===== config.mk =====
export PLATFORM = ihp-sg13g2
export DESIGN_NAME = lfsr_period_meter_flat
export DESIGN_NICKNAME = d
export VERILOG_FILES = /design/src/rtl/lfsr_period_meter_if.sv /design/src/rtl/lfsr_period_meter.sv /design/src/flat_wrapper.sv
export SDC_FILE = /design/constraint.sdc
export NUM_CORES = 1
export LEC_CHECK = 0
export BUFFER_PORTS_ARGS = -buffer_cell sg13g2_buf_2
export CORE_ASPECT_RATIO = 0.9
export CORE_UTILIZATION = 50
export CTS_CLUSTER_DIAMETER = 150
export DETAILED_ROUTE_END_ITERATION = 6
export GPL_TIMING_DRIVEN = 1
export PLACE_DENSITY = 0.75
export SKIP_CTS_REPAIR_TIMING = 1
export SLEW_MARGIN = 10
export SYNTH_ARGS = -nofsm -noshare
export SYNTH_HDL_FRONTEND = slang
export SYNTH_SLANG_ARGS = --single-unit

===== constraint.sdc =====
create_clock -name clk -period 1.09 [get_ports clk]
set_input_delay 0.0545 -clock clk [delete_from_list [all_inputs] [get_ports clk]]
set_output_delay 0.0545 -clock clk [all_outputs]
set_load 0.01 [all_outputs]

===== src/rtl/lfsr_period_meter_if.sv =====
// Bundle for lfsr_period_meter: the observed LFSR taps/state, the start request and
// the measurement results.
//   master : drives taps, lfsr_in and start; receives busy, done, valid, timeout, period
//   slave  : the meter itself
// Optional: LFSR_PERIOD_MAXLEN_EN adds the maxlen result flag.
interface lfsr_period_meter_if #(
   parameter int unsigned LFSRSIZE = 8
);
   logic [LFSRSIZE-1:0] taps;
   logic [LFSRSIZE-1:0] lfsr_in;
   logic                start;
   logic                busy;
   logic                done;
   logic                valid;
   logic                timeout;
   logic [LFSRSIZE:0]   period;
`ifdef LFSR_PERIOD_MAXLEN_EN
   logic                maxlen;
`endif

`ifdef LFSR_PERIOD_MAXLEN_EN
   modport master (
      output taps, lfsr_in, start,
      input  busy, done, valid, timeout, period, maxlen
   );
   modport slave (
      input  taps, lfsr_in, start,
      output busy, done, valid, timeout, period, maxlen
   );
`else
   modport master (
      output taps, lfsr_in, start,
      input  busy, done, valid, timeout, period
   );
   modport slave (
      input  taps, lfsr_in, start,
      output busy, done, valid, timeout, period
   );
`endif
endinterface


===== src/rtl/lfsr_period_meter.sv =====
// lfsr_period_meter: measures the period of an LFSR sequence on request. After start
// (and a settle delay) it captures the current LFSR state as a reference and counts
// cycles until that state recurs, or reports a timeout after 2^LFSRSIZE counts.
// A change of the taps bus restarts the measurement, since the LFSR re-initialises.
// Ports:
//   clk  : clock, all logic on posedge
//   rst  : synchronous active-high reset
//   bus  : lfsr_period_meter_if slave modport
//          taps, lfsr_in (observed LFSR), start (request, sampled only when idle),
//          busy, done (1-cycle pulse), valid, timeout, period (0 on timeout)
// Optional feature: define LFSR_PERIOD_MAXLEN_EN to add bus.maxlen, set with the result
// when the period equals 2^LFSRSIZE-1 (maximal length) and cleared on start.
module lfsr_period_meter #(
   parameter int unsigned LFSRSIZE = 8,
   parameter int unsigned SETTLE   = 2
) (
   input logic                clk,
   input logic                rst,
   lfsr_period_meter_if.slave bus
);

   localparam int unsigned CW       = LFSRSIZE + 1;
   localparam int unsigned SW       = (SETTLE > 1) ? $clog2(SETTLE + 1) : 1;
   localparam logic [SW-1:0] SettleLd = SW'(SETTLE);
   localparam logic [CW-1:0] CntMax   = {1'b1, {LFSRSIZE{1'b0}}};
`ifdef LFSR_PERIOD_MAXLEN_EN
   localparam logic [CW-1:0] MaxLenPeriod = {1'b0, {LFSRSIZE{1'b1}}};
`endif

   typedef enum logic [1:0] {StIdle, StSettle, StArm, StCount} state_e;

   state_e              state_q;
   logic [LFSRSIZE-1:0] taps_q;
   logic [SW-1:0]       scnt_q;
   logic [CW-1:0]       cnt_q;
   logic [LFSRSIZE-1:0] ref_q;
   logic                done_q;
   logic                valid_q;
   logic                timeout_q;
   logic [CW-1:0]       period_q;
`ifdef LFSR_PERIOD_MAXLEN_EN
   logic                maxlen_q;
`endif

   logic tchg;
   assign tchg = (bus.taps != taps_q);

   always_ff @(posedge clk) begin
      if (rst) begin
         state_q   <= StIdle;
         taps_q    <= '0;
         scnt_q    <= '0;
         cnt_q     <= '0;
         ref_q     <= '0;
         done_q    <= 1'b0;
         valid_q   <= 1'b0;
         timeout_q <= 1'b0;
         period_q  <= '0;
`ifdef LFSR_PERIOD_MAXLEN_EN
         maxlen_q  <= 1'b0;
`endif
      end else begin
         taps_q <= bus.taps;
         done_q <= 1'b0;
         // A taps change while measuring means the LFSR restarted: begin again,
         // discarding the partial count. This wins over a same-cycle match.
         if ((state_q != StIdle) && tchg) begin
            state_q <= StSettle;
            scnt_q  <= SettleLd;
         end else begin
            unique case (state_q)
               StIdle: begin
                  if (bus.start) begin
                     state_q   <= StSettle;
                     scnt_q    <= SettleLd;
                     valid_q   <= 1'b0;
                     timeout_q <= 1'b0;
`ifdef LFSR_PERIOD_MAXLEN_EN
                     maxlen_q  <= 1'b0;
`endif
                  end
               end
               StSettle: begin
                  if (scnt_q == '0) begin
                     state_q <= StArm;
                  end else begin
                     scnt_q <= scnt_q - SW'(1);
                  end
               end
               StArm: begin
                  ref_q   <= bus.lfsr_in;
                  cnt_q   <= CW'(1);
                  state_q <= StCount;
               end
               StCount: begin
                  if (bus.lfsr_in == ref_q) begin
                     period_q  <= cnt_q;
                     valid_q   <= 1'b1;
                     timeout_q <= 1'b0;
                     done_q    <= 1'b1;
                     state_q   <= StIdle;
`ifdef LFSR_PERIOD_MAXLEN_EN
                     maxlen_q  <= (cnt_q == MaxLenPeriod);
`endif
                  end else if (cnt_q == CntMax) begin
                     // Reference is off-cycle (non-invertible taps): it never recurs.
                     period_q  <= '0;
                     valid_q   <= 1'b1;
                     timeout_q <= 1'b1;
                     done_q    <= 1'b1;
                     state_q   <= StIdle;
`ifdef LFSR_PERIOD_MAXLEN_EN
                     maxlen_q  <= 1'b0;
`endif
                  end else begin
                     cnt_q <= cnt_q + CW'(1);
                  end
               end
            endcase
         end
      end
   end

   assign bus.busy    = (state_q != StIdle);
   assign bus.done    = done_q;
   assign bus.valid   = valid_q;
   assign bus.timeout = timeout_q;
   assign bus.period  = period_q;
`ifdef LFSR_PERIOD_MAXLEN_EN
   assign bus.maxlen  = maxlen_q;
`endif

endmodule

===== src/flat_wrapper.sv =====
// flat-port wrapper written by rule: the top's interface ports become plain ports
module lfsr_period_meter_flat 
#(
   parameter int unsigned LFSRSIZE = 8,
   parameter int unsigned SETTLE   = 2
)
  (clk, rst, bus_taps, bus_lfsr_in, bus_start, bus_busy, bus_done, bus_valid, bus_timeout, bus_period);
  lfsr_period_meter_if #(.LFSRSIZE(LFSRSIZE)) bus_i ();
  input logic clk;
  input logic rst;
  input wire logic [$bits(bus_i.taps)-1:0] bus_taps;
  input wire logic [$bits(bus_i.lfsr_in)-1:0] bus_lfsr_in;
  input wire logic [$bits(bus_i.start)-1:0] bus_start;
  output wire logic [$bits(bus_i.busy)-1:0] bus_busy;
  output wire logic [$bits(bus_i.done)-1:0] bus_done;
  output wire logic [$bits(bus_i.valid)-1:0] bus_valid;
  output wire logic [$bits(bus_i.timeout)-1:0] bus_timeout;
  output wire logic [$bits(bus_i.period)-1:0] bus_period;
  assign bus_i.taps = bus_taps;
  assign bus_i.lfsr_in = bus_lfsr_in;
  assign bus_i.start = bus_start;
  assign bus_busy = bus_i.busy;
  assign bus_done = bus_i.done;
  assign bus_valid = bus_i.valid;
  assign bus_timeout = bus_i.timeout;
  assign bus_period = bus_i.period;
  lfsr_period_meter #(.LFSRSIZE(LFSRSIZE), .SETTLE(SETTLE)) u_core (.clk(clk), .rst(rst), .bus(bus_i));
endmodule

Word level (Yosys, flattened, before mapping)
Index checks and enable logic that the tools add are counted.
{ "totals": {"ff_bits": 41, "output_inout_bits": 13} }
{ "classes": {"n_addsub": 2, "n_eq_ne": 16, "muxes": 23, "bitwise_logic": 2, "n_reduce_logical": 19} }
{ "ops": {"columns": ["op", "n"], "rows": [
  ["9-bit 2-to-1 mux", 4],
  ["9-bit case mux with 2 select lines", 1],
  ["3-bit AND reduction", 5],
  ["2-bit 2-to-1 mux", 7],
  ["2-bit nonzero test", 5],
  ["9-bit by 1-bit adder with 9-bit output (second input constant)", 1],
  ["9-bit equality test (second input constant)", 1],
  ["8-bit equality test", 1],
  ["2-bit != test (second input constant)", 4],
  ["8-bit != test", 1],
  ["2-bit case mux with 4 select lines", 1],
  ["4-bit AND reduction", 2],
  ["1-bit 2-to-1 mux", 7],
  ["3-bit by 1-bit != test with 1-bit output (second input constant)", 2],
  ["3-bit by 2-bit != test with 1-bit output (second input constant)", 2],
  ["2-bit equality test (second input constant)", 2],
  ["2-bit zero test", 2],
  ["4-bit by 1-bit != test with 1-bit output (second input constant)", 1],
  ["1-bit case mux with 2 select lines", 2],
  ["2-bit case mux with 2 select lines", 1],
  ["3-bit nonzero test", 1],
  ["3-bit OR reduction", 1],
  ["2-bit by 1-bit equality test with 1-bit output (second input constant)", 1],
  ["2-bit by 1-bit != test with 1-bit output (second input constant)", 1],
  ["other kinds (5)", 6]
]} }

Logic depth before layout (Yosys ltp)
Gate-level depths: netlist of the first run.
{ "depth": {"depth_word": 5, "ltp_mapped": 7} }

Least setup slack after synthesis of the first run
Ideal clock, no wire load.
{ "synth_path": {"path_type": "register to register", "startpoint": "register u_core.state_q[1]", "endpoint": "register u_core.period_q[6] (netlist: u_core.bus.period[6])", "arrival_time_ps": 934, "required_time_ps": 962, "path_slack_ps": 29, "stages_incl_launch_ff": 8, "path_buffers": 2, "synth_period_minus_slack_ps": 1061, "cell_sequence": "dfrbpq_1 > inv_1 > nor2_1 > and4_1 > buf_2 > buf_8 > nand3_1 > o21ai_1"} }
{ "synth_between": {"elab_chain_cells": 4, "elab_cells_between_ends": 5, "cone_classes": "eq/ne (1); bitwise (1); reduce/logical (3)"} }
{ "synth_lines": {"columns": ["item", "line", "text"], "rows": [
  ["start, declared", "lfsr_period_meter.sv:32", "state_e state_q;"],
  ["start signal, assigned", "lfsr_period_meter.sv:50", "state_q <= StIdle;"],
  ["start signal, assigned", "lfsr_period_meter.sv:68", "state_q <= StSettle;"],
  ["start signal, assigned", "lfsr_period_meter.sv:74", "state_q <= StSettle;"],
  ["2-bit nonzero test", "lfsr_period_meter.sv:67", "if ((state_q != StIdle) && tchg) begin"],
  ["1-bit logical AND", "lfsr_period_meter.sv:67", null],
  ["1-bit inverter (no source line)", null, null],
  ["3-bit AND reduction (no source line) (*)", null, null],
  ["end signal, assigned", "lfsr_period_meter.sv:97", "period_q <= cnt_q;"],
  ["end, declared", "lfsr_period_meter.sv:40", "logic [CW-1:0] period_q;"]
]} }
Every way passes the cells marked *; elsewhere a longest branch is shown, timed or not.
A chain may end at the register's enable or synchronous reset.

Worst setup path in the final report of the first run
{ "layout_path": {"startpoint": "register u_core.taps_q[1]", "endpoint": "register u_core.ref_q[2]"} }
{ "layout_between": {"elab_chain_cells": 4} }
{ "layout_lines": {"columns": ["item", "line", "text"], "rows": [
  ["start, declared", "lfsr_period_meter.sv:33", "logic [LFSRSIZE-1:0] taps_q;"],
  ["start signal, assigned", "lfsr_period_meter.sv:63", "taps_q <= bus.taps;"],
  ["8-bit != test", "lfsr_period_meter.sv:46", "assign tchg = (bus.taps != taps_q);"],
  ["1-bit logical AND", "lfsr_period_meter.sv:67", null],
  ["1-bit inverter (no source line)", null, null],
  ["2-bit AND reduction (no source line)", null, null],
  ["end signal, assigned", "lfsr_period_meter.sv:91", "ref_q <= bus.lfsr_in;"],
  ["end, declared", "lfsr_period_meter.sv:36", "logic [LFSRSIZE-1:0] ref_q;"]
]} }
Every way passes these cells.

==> results of run 1 <==
==> area by class of cell <==
cell class	count	area, um2	share of cell area
sequential	41	2010	0.366
multi-input combinational	163	1750	0.317
timing repair buffer	105	1140	0.208
tie	41	298	0.0541
inverter	24	132	0.0241
clock buffer	9	131	0.0237
clock inverter	7	38.1	0.00692
==> registers in the layout, indices dropped and copies added (netlist names) <==
register / count
u_core.state_q: 2
u_core.ref_q: 8
u_core.bus.timeout: 1
u_core.scnt_q: 2
u_core.bus.done: 1
u_core.bus.period: 9
u_core.cnt_q: 9
u_core.bus.valid: 1
u_core.taps_q: 8
==> stage by stage <==
step                       util  instances  worst slack, ns
after CTS                 0.683        370          -0.0782
after floorplan               -        283           0.0288
after global placement    0.661        354          -0.0347
after global routing      0.741        390           -0.190
final                     0.741        390          -0.0973
after detailed placement  0.661        354          -0.0637
==> cell families (layout without fill, tap and decap cells) <==
logic type / count (synthesis) / count (layout) / share of synthesized area
XOR/XNOR: 16 / 16 / 0.0585
AND/OR/NAND/NOR: 102 / 102 / 0.248
flip-flops: 41 / 41 / 0.506
AO/OA/AOI/OAI: 45 / 45 / 0.117
other: 1 / 41 / 0.00183
buffers and inverters: 38 / 145 / 0.0694
==> worst paths after layout <==
check,startpoint,to,cells past startpoint
setup reg to reg,u_core.taps_q[1],u_core.ref_q[2],8
hold reg to reg,u_core.bus.period[3],u_core.bus.period[3],2
setup / recovery,u_core.taps_q[1],u_core.ref_q[2],8
hold / removal,bus_lfsr_in[4],u_core.ref_q[4],3
==> power breakdown <==
part	total [W]	switching [W]	internal, W
clock	0.000686	0.000363	0.000323
sequential	0.00206	0.00000732	0.00205
combinational	0.000203	0.000111	0.0000911
==> metal layers <==
layer,global-route usage,wire (um),vias up
Metal5,0,0,-
Metal4,0,193,0
Metal3,0.108,3280,40
Metal2,0.174,4300,901
Metal1,-,-,1125
==> critical path, delay by kind of cell, from the launching register on <==
kind	cells	cell delay [ns]
buf+inv	3	0.34
simple gates	3	0.33
flops	1	0.18
compound gates	1	0.10
xor+xnor	1	0.11
==> layout by cell type (no fill, tap or decap) <==
master | synthesis | routed
nand2b_1 | 9 | 8
and2_1 | 3 | 3
inv_1 | 23 | 30
or3_1 | 1 | 1
nor2_1 | 10 | 8
xnor2_1 | 8 | 8
dfrbpq_1 | 41 | 38
buf_8 | 2 | 9
dlygate4sd3_1 | 0 | 11
buf_16 | 0 | 1
a21o_1 | 3 | 3
nand4_1 | 10 | 10
buf_1 | 7 | 42
a22oi_1 | 1 | 1
a21oi_2 | 0 | 7
nor4_2 | 3 | 3
buf_4 | 0 | 13
tiehi | 1 | 41
and3_1 | 3 | 3
inv_2 | 1 | 1
nor2b_1 | 8 | 8
nand2b_2 | 0 | 1
nand3_1 | 23 | 23
nand2_2 | 0 | 4
a21oi_1 | 11 | 4
nor2_2 | 0 | 2
nand2_1 | 17 | 13
and4_1 | 6 | 6
nor4_1 | 2 | 2
a221oi_1 | 8 | 8
nor3_1 | 7 | 7
xor2_1 | 8 | 8
buf_2 | 5 | 38
dfrbpq_2 | 0 | 3
o21ai_1 | 22 | 22
==> impl_results.md, run 1 <==
* Commonest cells in the netlist: dfrbpq_1, inv_1, nand3_1
* CP max FO at 5
* RSZ-0062 raised after global routing: yes
* Clock Skew at 0.00428 ns
* Syn_area_per_cell at 16.3 um2
* Routed WL per cell at around 20 um
* Initial antenna violation count at 0
* Port Buf Inserts at 31
* Clock Sink Count at between 40 and 50
* Area Growth Syn to Fin at 38.6%
* Total power at slightly below 0.003 W
* Slew Limit Headroom at 0.907
* Die Ht at 120 um
* Dpl cell area at 4910 um2
* Max-cap violations at 0
* Share of layout cells above drive strength 1 at 0.210
* # diodes at 0
* Grt total ovfl at 0
* CP max stage cell: dfrbpq_1
* Peak supply drop at between 3 and 4 mV
* Via count at 2066
* Finished Cell Area at 5500 um2
* Failing checks: setup timing
* Yosys warning total at 1
* CTS tree: done
* # rows at 21
* Pwr Density at around 540 nW/um2
* Max-fanout violation count at 0
* Vias in the first global route at 2021
* Final Worst Setup Slack at -0.0973 ns
* Status: finished, violations left
* GRT Overall Usage at 0.0686
* Leak at 151 nW
* Area contributors post-synth: dfrbpq_1, nand3_1, o21ai_1
* Die Area at 15400 um2
* Post-detail-place hpwl at 5.75 mm
* CP Cell Sequence: xnor2_1, buf_1, nand4_1, nor4_2, buf_4, buf_2, nand2_1, a21oi_1
* Max stage delay on crit path at 0.18 ns
* Mapped cell area at 3970 um2
* # Taps at 0
* Filler cell count at approximately 360
* Largest net degree at the start of global routing at 9
* Worst Setup End Kind: flip-flop
* Period utilization at 1.09
* Clock transition at path regs at approximately 0.04 ns
* Pre-Repair DR Iteration Count at 4
* Fmax at 842 MHz
* Final setup viols at 30
* Final Net Count at 404
* First-pass GRT wire length at between 10 and 15 mm
* #FFs+latches synth at 41
* Synth cell types at 27
* H-tree depth at 3
* Worst skew pair latency at 0.23 ns
* CTS Buffer Depth at 2
* Min cycle time layout at 1.19 ns
* Worst Path Arrival at between 1 and 1.5 ns
* Hold Path Class: in -> reg
* Ys flop type: dfrbpq_1
* Cell with the most instances after synthesis: dfrbpq_1
* Gpl congestion at 0.473
* Register area share after synthesis at 0.506
* Share of the synthesized area in the top cell type at 0.506
* Total CTS buffers at 9
* Post-DRT Antenna Nets at 0
* Initial Utilization at 0.535
* Worst Tran Pin Value at 0.234 ns
* Hold Violations, Final at 0
* Critical path required time at 1.18 ns
* Detailed Route Iter0 Violations at between 100 and 150
* CTS root buffer: buf_4
* Sum Neg Setup Slack at -1.32 ns
* Core Footprint at ~7400 um2
* Via density at 5.30
* Reg-to-reg slack, setup at -0.1 ns
* DRC violations left at 0
* Count of pins over their slew limit at 0
* Cell count after synthesis at 243
* Kind of critical path: reg -> reg
* Hold Slack at 0.0155 ns
* # IOs at 32
* CP startpoint kind: flip-flop
* Die width at 129 um
* Post-Route WL at 7.78 mm
* Post-synth top area cell: dfrbpq_1
(Power assumes the default switching activity.)
==> run 2, diff against run 1 <==
--- a/config.mk
+++ b/config.mk
@@ -11,7 +11,8 @@
 export CTS_CLUSTER_DIAMETER = 150
 export DETAILED_ROUTE_END_ITERATION = 6
 export GPL_TIMING_DRIVEN = 1
-export PLACE_DENSITY = 0.75
+export PLACE_DENSITY = 0.79
+export SETUP_SLACK_MARGIN = 0.4
 export SKIP_CTS_REPAIR_TIMING = 1
 export SLEW_MARGIN = 10
 export SYNTH_ARGS = -nofsm -noshare
==> run 2 against run 1 <==
  * The run still ends with setup timing unresolved
  * Clock-buffer cell count unchanged
  * Sequential power about the same
  * Via count increased by 4.1%
==> impl_results.md, run 2 (same netlist as run 1, synthesis figures left out) <==
* Clock transition at path regs at 0.05 ns (about the same)
* Die Ht at 120 um (unchanged)
* Clock Skew at 0.0100 ns (+0.00573 ns)
* Peak supply drop at 3.54 mV (-9.7%)
* Pwr Density at 547 nW/um2 (+2.2%)
* Pre-CTS setup slack at -0.0822 ns (-0.0186 ns)
* CP top delay family: simple AND/OR/NAND/NOR gates
* H-tree depth at 3 (unchanged)
* Status: finished, violations left
* Post-DRT Antenna Nets at 0 (unchanged)
* Routed WL per cell at 20.7 um (+3.9%)
* Period utilization at 1.07 (-0.0162)
* Critical path required time at 1.20 ns (+0.02 ns)
* Total CTS buffers at 9 (unchanged)
* Post-Route WL at 7.98 mm (+2.6%)
* Final Net Count at 399 (-1.2%)
* # Taps at 0 (unchanged)
* Fin util at 0.733 (-0.00781)
* Worst Setup End Kind: flip-flop
* Commonest non-fill, non-tap cell in the layout: tiehi
* RSZ-0062 raised after global routing: yes
* CP startpoint kind: flip-flop
* Gpl congestion at 0.465 (-1.9%)
* Max-fanout violation count at 0 (unchanged)
* # diodes at 0 (unchanged)
* Vias in the first global route at 2029 (+0.40%)
* CP max FO at 8 (+3)
* Worst Path Arrival at 1.28 ns (about the same)
* Via density at 5.59 (+5.5%)
* GRT Overall Usage at 0.0687 (+0.000134)
* Finished Cell Area at 5450 um2 (-1.1%)
* Critical path buffers and inverters at 1 (-2)
* CTS root buffer: buf_4
* Count of pins over their slew limit at 0 (unchanged)
* Port Buf Inserts at 31 (unchanged)
* Die Area at 15400 um2 (unchanged)
* Detailed Route Iter0 Violations at 169 (+33%)
* # IOs at 32 (unchanged)
* Initial Utilization at 0.535 (unchanged)
* Post-detail-place hpwl at 5.74 mm (-0.14%)
* Share of layout cells above drive strength 1 at 0.216 (+0.00533)
* Hold Violations, Final at 0 (unchanged)
* Hold Path Class: in -> reg
* Area Growth Syn to Fin at 37.1%
* Via count at 2151 (+4.1%)
* Grt total ovfl at 0 (unchanged)
* Core Footprint at 7430 um2 (unchanged)
* CTS tree: done
* Final setup viols at 29 (-3.3%)
* Failing checks: setup timing
* Slew Limit Headroom at 0.917 (+0.0108)
* Dpl cell area at 4820 um2 (-1.9%)
* CP max stage cell: nor4_2
* Max-cap violations at 0 (unchanged)
* # rows at 21 (unchanged)
* Leak at 157 nW (+4.3%)
* Largest net degree at the start of global routing at 9 (unchanged)
* Worst skew pair latency at 0.23 ns (about the same)
* Max stage delay on crit path at 0.22 ns (+0.04 ns)
* Most frequent cells in the layout: tiehi, dfrbpq_1, buf_1
* Final Worst Setup Slack at -0.0797 ns (+0.0176 ns)
* Fmax at 855 MHz (+1.5%)
* Worst Tran Pin Value at 0.207 ns (-0.0272 ns)
* Pre-Repair DR Iteration Count at 4 (unchanged)
* Total power at 0.00298 W (+1.1%)
* CP Cell Sequence: xnor2_1, nand4_1, nor4_2, buf_2, nand2b_1, a21oi_2
* Die width at 129 um (unchanged)
* Clock Sink Count at 41 (unchanged)
* CTS Buffer Depth at 2 (unchanged)
* First-pass GRT wire length at 11.8 mm (+0.31%)
* Initial antenna violation count at 0 (unchanged)
* Sum Neg Setup Slack at -1.32 ns (+0.00232 ns)
* Min cycle time layout at 1.17 ns (-0.0176 ns)
* Kind of critical path: reg -> reg
* DRC violations left at 0 (unchanged)
[run 2: changes by cell type in the layout (fill, tap and decap cells not counted), moves of 2 or more]
cell,previous run,this run
nor3_2,0,3
and4_1,6,4
dfrbpq_2,3,1
nor4_1,2,0
and4_2,0,2
dfrbpq_1,38,40
nor3_1,7,4
buf_1,42,39
nor4_2,3,5
buf_8,9,6
dlygate4sd3_1,11,14
[run 2: area by class of cell]
class	instances	area, um2
clock buffer	9	131
clock inverter	7	38.1
fill	338	1980
inverter	24	134
multi-input combinational	163	1790
sequential	41	2010
tie	41	298
timing repair buffer	100	1050
[run 2: worst paths after layout]
check	from	end	slack, ns	depth (start not counted)
worst max-delay path	u_core.taps_q[0]	u_core.ref_q[3]	-0.08	6
worst min-delay path	bus_lfsr_in[3]	u_core.ref_q[3]	0.01	3
worst max register to register	u_core.taps_q[0]	u_core.ref_q[3]	-0.08	6
worst min register to register	u_core.bus.period[7]	u_core.bus.period[7]	0.30	2
[run 2: tightest hold or removal path: stages]
cell and delay [ns]:
buf_2 0.07, nand2_2 0.03, a21oi_2 0.05
[run 2: power by group]
part / switching, W / total, W / internal (W)
clock: 0.000368 / 0.000691 / 0.000323
combinational: 0.000120 / 0.000229 / 0.000109
sequential: 0.00000884 / 0.00206 / 0.00205
[run 2: stage by stage]
stage	instances	hold slack (ns)
after global routing	385	0.00142
after floorplan	283	0.145
after CTS	360	-0.0262
after detailed placement	344	0.222
final	385	0.0116
after global placement	344	0.222
[run 2: per-layer routing]
layer	GRT usage	routed length [um]	up-vias
Metal1	-	-	1114
Metal3	0.107	3340	75
Metal4	0.000303	339	4
Metal2	0.173	4260	958
Metal5	0.00120	40	-
==> run 3, diff against run 2 <==
--- a/config.mk
+++ b/config.mk
@@ -7,11 +7,11 @@
 export LEC_CHECK = 0
 export BUFFER_PORTS_ARGS = -buffer_cell sg13g2_buf_2
 export CORE_ASPECT_RATIO = 0.9
-export CORE_UTILIZATION = 50
+export CORE_UTILIZATION = 40
 export CTS_CLUSTER_DIAMETER = 150
 export DETAILED_ROUTE_END_ITERATION = 6
 export GPL_TIMING_DRIVEN = 1
-export PLACE_DENSITY = 0.79
+export PLACE_DENSITY = 0.64
 export SETUP_SLACK_MARGIN = 0.4
 export SKIP_CTS_REPAIR_TIMING = 1
 export SLEW_MARGIN = 10
==> constraint.sdc (replaced) <==
create_clock -name clk -period 1.15 [get_ports clk]
set_input_delay 0.0575 -clock clk [delete_from_list [all_inputs] [get_ports clk]]
set_output_delay 0.0575 -clock clk [all_outputs]
set_load 0.01 [all_outputs]
==> run 3 against run 2 <==
  * The flow still finishes with violations (setup timing)
  * Final cell count rose by 1.3%
  * Total power decreased by 5.5%
  * First-iteration DRC count down 30%
  * Combinational power fell by 5%
  * Maximum frequency decreased by 3.2%
  * Clock power shrank 7.2%
  * Critical path depth rose by 2
  * Critical endpoint is now u_core.cnt_q[1]
  * Largest cell class unchanged
  * Largest power group unchanged
==> impl_results.md, run 3 (same netlist as run 1, synthesis figures left out) <==
* Final setup viols at 21 (-28%)
* DR WL Metal4 at 145 um (-57%)
* Hold path depth at 3 (unchanged)
* Status: finished, violations left
* CTS tree: done
* DRC violations left at 0 (unchanged)
* Total CTS buffers at 9 (unchanged)
* Hold Violations, Final at 0 (unchanged)
* Filler cell count at 534 (+58%)
* Largest net degree at the start of global routing at 9 (unchanged)
* Max-cap violations at 0 (unchanged)
* Critical path required time at 1.25 ns (+0.05 ns)
* Kind of critical path: reg -> reg
* RSZ-0062 raised after global routing: yes
* Worst Tran Pin Value at 0.211 ns (+0.00357 ns)
* Port Buf Inserts at 31 (unchanged)
* # rows at 24 (+14%)
* Area Growth Syn to Fin at 38.6%
* Most frequent cells in the layout: buf_2, tiehi, buf_1
* Worst Setup End Kind: flip-flop
* Clock Skew at 0.00339 ns (-0.00662 ns)
* Worst Path Arrival at 1.31 ns (+0.03 ns)
* Pwr Density at 511 nW/um2 (-6.6%)
* Detailed Route Iter0 Violations at 119 (-30%)
* Via count at 2042 (-5.1%)
* Max-fanout violation count at 0 (unchanged)
* # diodes at 0 (unchanged)
* CTS Buffer Depth at 2 (unchanged)
* # Taps at 0 (unchanged)
* Failing checks: setup timing
* Die Ht at 130 um (+8.3%)
* Post-DRT Antenna Nets at 0 (unchanged)
* Hold Path Class: in -> reg
* Die Area at 18100 um2 (+18%)
* Initial Utilization at 0.418 (-0.116)
* # IOs at 32 (unchanged)
* Metal2 Routed Length at 4.61 mm (+8.3%)
* Count of pins over their slew limit at 0 (unchanged)
* Final Worst Setup Slack at -0.0582 ns (+0.0215 ns)
* Fmax at 828 MHz (-3.2%)
* Core Footprint at 9490 um2 (+28%)
* Peak supply drop at 4.49 mV (+27%)
* Initial antenna violation count at 0 (unchanged)
* Hold Slack at 0.0326 ns (+0.0210 ns)
* Commonest non-fill, non-tap cell in the layout: buf_2
* CTS root buffer: buf_4
* Period utilization at 1.05 (-0.0225)
* Pre-CTS setup slack at -0.0641 ns (+0.0181 ns)
* Min cycle time layout at 1.21 ns (+0.0385 ns)
* Reg2Reg Depth at 8 (+2)
* Post-Route WL at 8.03 mm (+0.61%)
* Clock transition at path regs at 0.04 ns (about the same)
* Via density at 5.24 (-6.3%)
* Leak at 277 nW (+77%)
* Slew Limit Headroom at 0.916 (-0.00142)
* Post-detail-place hpwl at 5.80 mm (+0.97%)
* Grt total ovfl at 0 (unchanged)
* Final Net Count at 404 (+1.3%)
* CP max FO at 6 (-2)
* Share of layout cells above drive strength 1 at 0.231 (+0.0152)
* Pre-Repair DR Iteration Count at 4 (unchanged)
* Gpl congestion at 0.458 (-1.4%)
* H-tree depth at 3 (unchanged)
* Worst skew pair latency at 0.23 ns (about the same)
* Vias in the first global route at 1959 (-3.4%)
* Clock Sink Count at 41 (unchanged)
* WL Metal3 at 3.27 mm (-2.3%)
* Routed WL per cell at 20.6 um (-0.68%)
* Die width at 140 um (+8.6%)
* First-pass GRT wire length at 11.7 mm (-0.73%)
* GRT Overall Usage at 0.0585 (-0.0102)
* CP startpoint kind: flip-flop
==> run 3: changes by cell type in the layout (fill, tap and decap cells not counted), moves of 2 or more <==
cell / before / now
dfrbpq_1: 40 / 38
buf_4: 13 / 11
dfrbpq_2: 1 / 3
buf_2: 37 / 42
dlygate4sd3_1: 14 / 16
==> run 3: final cells by class <==
type / count / area [um2] / area share
clock buffer: 9 / 131 / 0.0237
sequential: 41 / 2010 / 0.366
multi-input combinational: 163 / 1800 / 0.326
timing repair buffer: 105 / 1100 / 0.199
tie: 41 / 298 / 0.0540
inverter: 24 / 134 / 0.0244
clock inverter: 7 / 38.1 / 0.00692
==> run 3: critical path: stages, from the launching register on <==
cell and delay [ns]:
dfrbpq_1 0.18, xnor2_1 0.13, and4_2 0.23, buf_1 0.08, nand3_1 0.06, buf_4 0.10
buf_8 0.07, a221oi_1 0.11, o21ai_1 0.11
==> run 3: stage by stage <==
stage / instance area (um2) / total power, W / instances / TNS, ns / utilization
after floorplan: 4330 / 0.00207 / 283 / 0 / -
after global placement: 4780 / 0.00213 / 343 / -0.0488 / 0.503
after detailed placement: 4780 / 0.00213 / 343 / -0.122 / 0.503
after CTS: 4950 / 0.00278 / 359 / -0.298 / 0.521
after global routing: 5510 / 0.00293 / 390 / -3.01 / 0.580
final: 5510 / 0.00282 / 390 / -0.519 / 0.580
==> run 3: final timing paths <==
check	start	to	slack [ns]
setup / recovery	u_core.taps_q[3]	u_core.cnt_q[1]	-0.06
hold / removal	bus_lfsr_in[2]	u_core.ref_q[2]	0.03
setup reg to reg	u_core.taps_q[3]	u_core.cnt_q[1]	-0.06
hold reg to reg	u_core.bus.period[7]	u_core.bus.period[7]	0.30
==> run 3: where the power goes <==
part	switching, W	internal (W)
Clock	0.000336	0.000306
Sequential	0.00000978	0.00195
Combinational	0.000111	0.000106
Total	0.000457	0.00236
==> run 3: metal layers <==
metal,global-route usage,vias to the layer above,share of wire
Metal1,-,1123,-
Metal3,0.0935,33,0.41
Metal4,0,2,0.018
Metal2,0.148,884,0.57
Metal5,0,-,0.00075
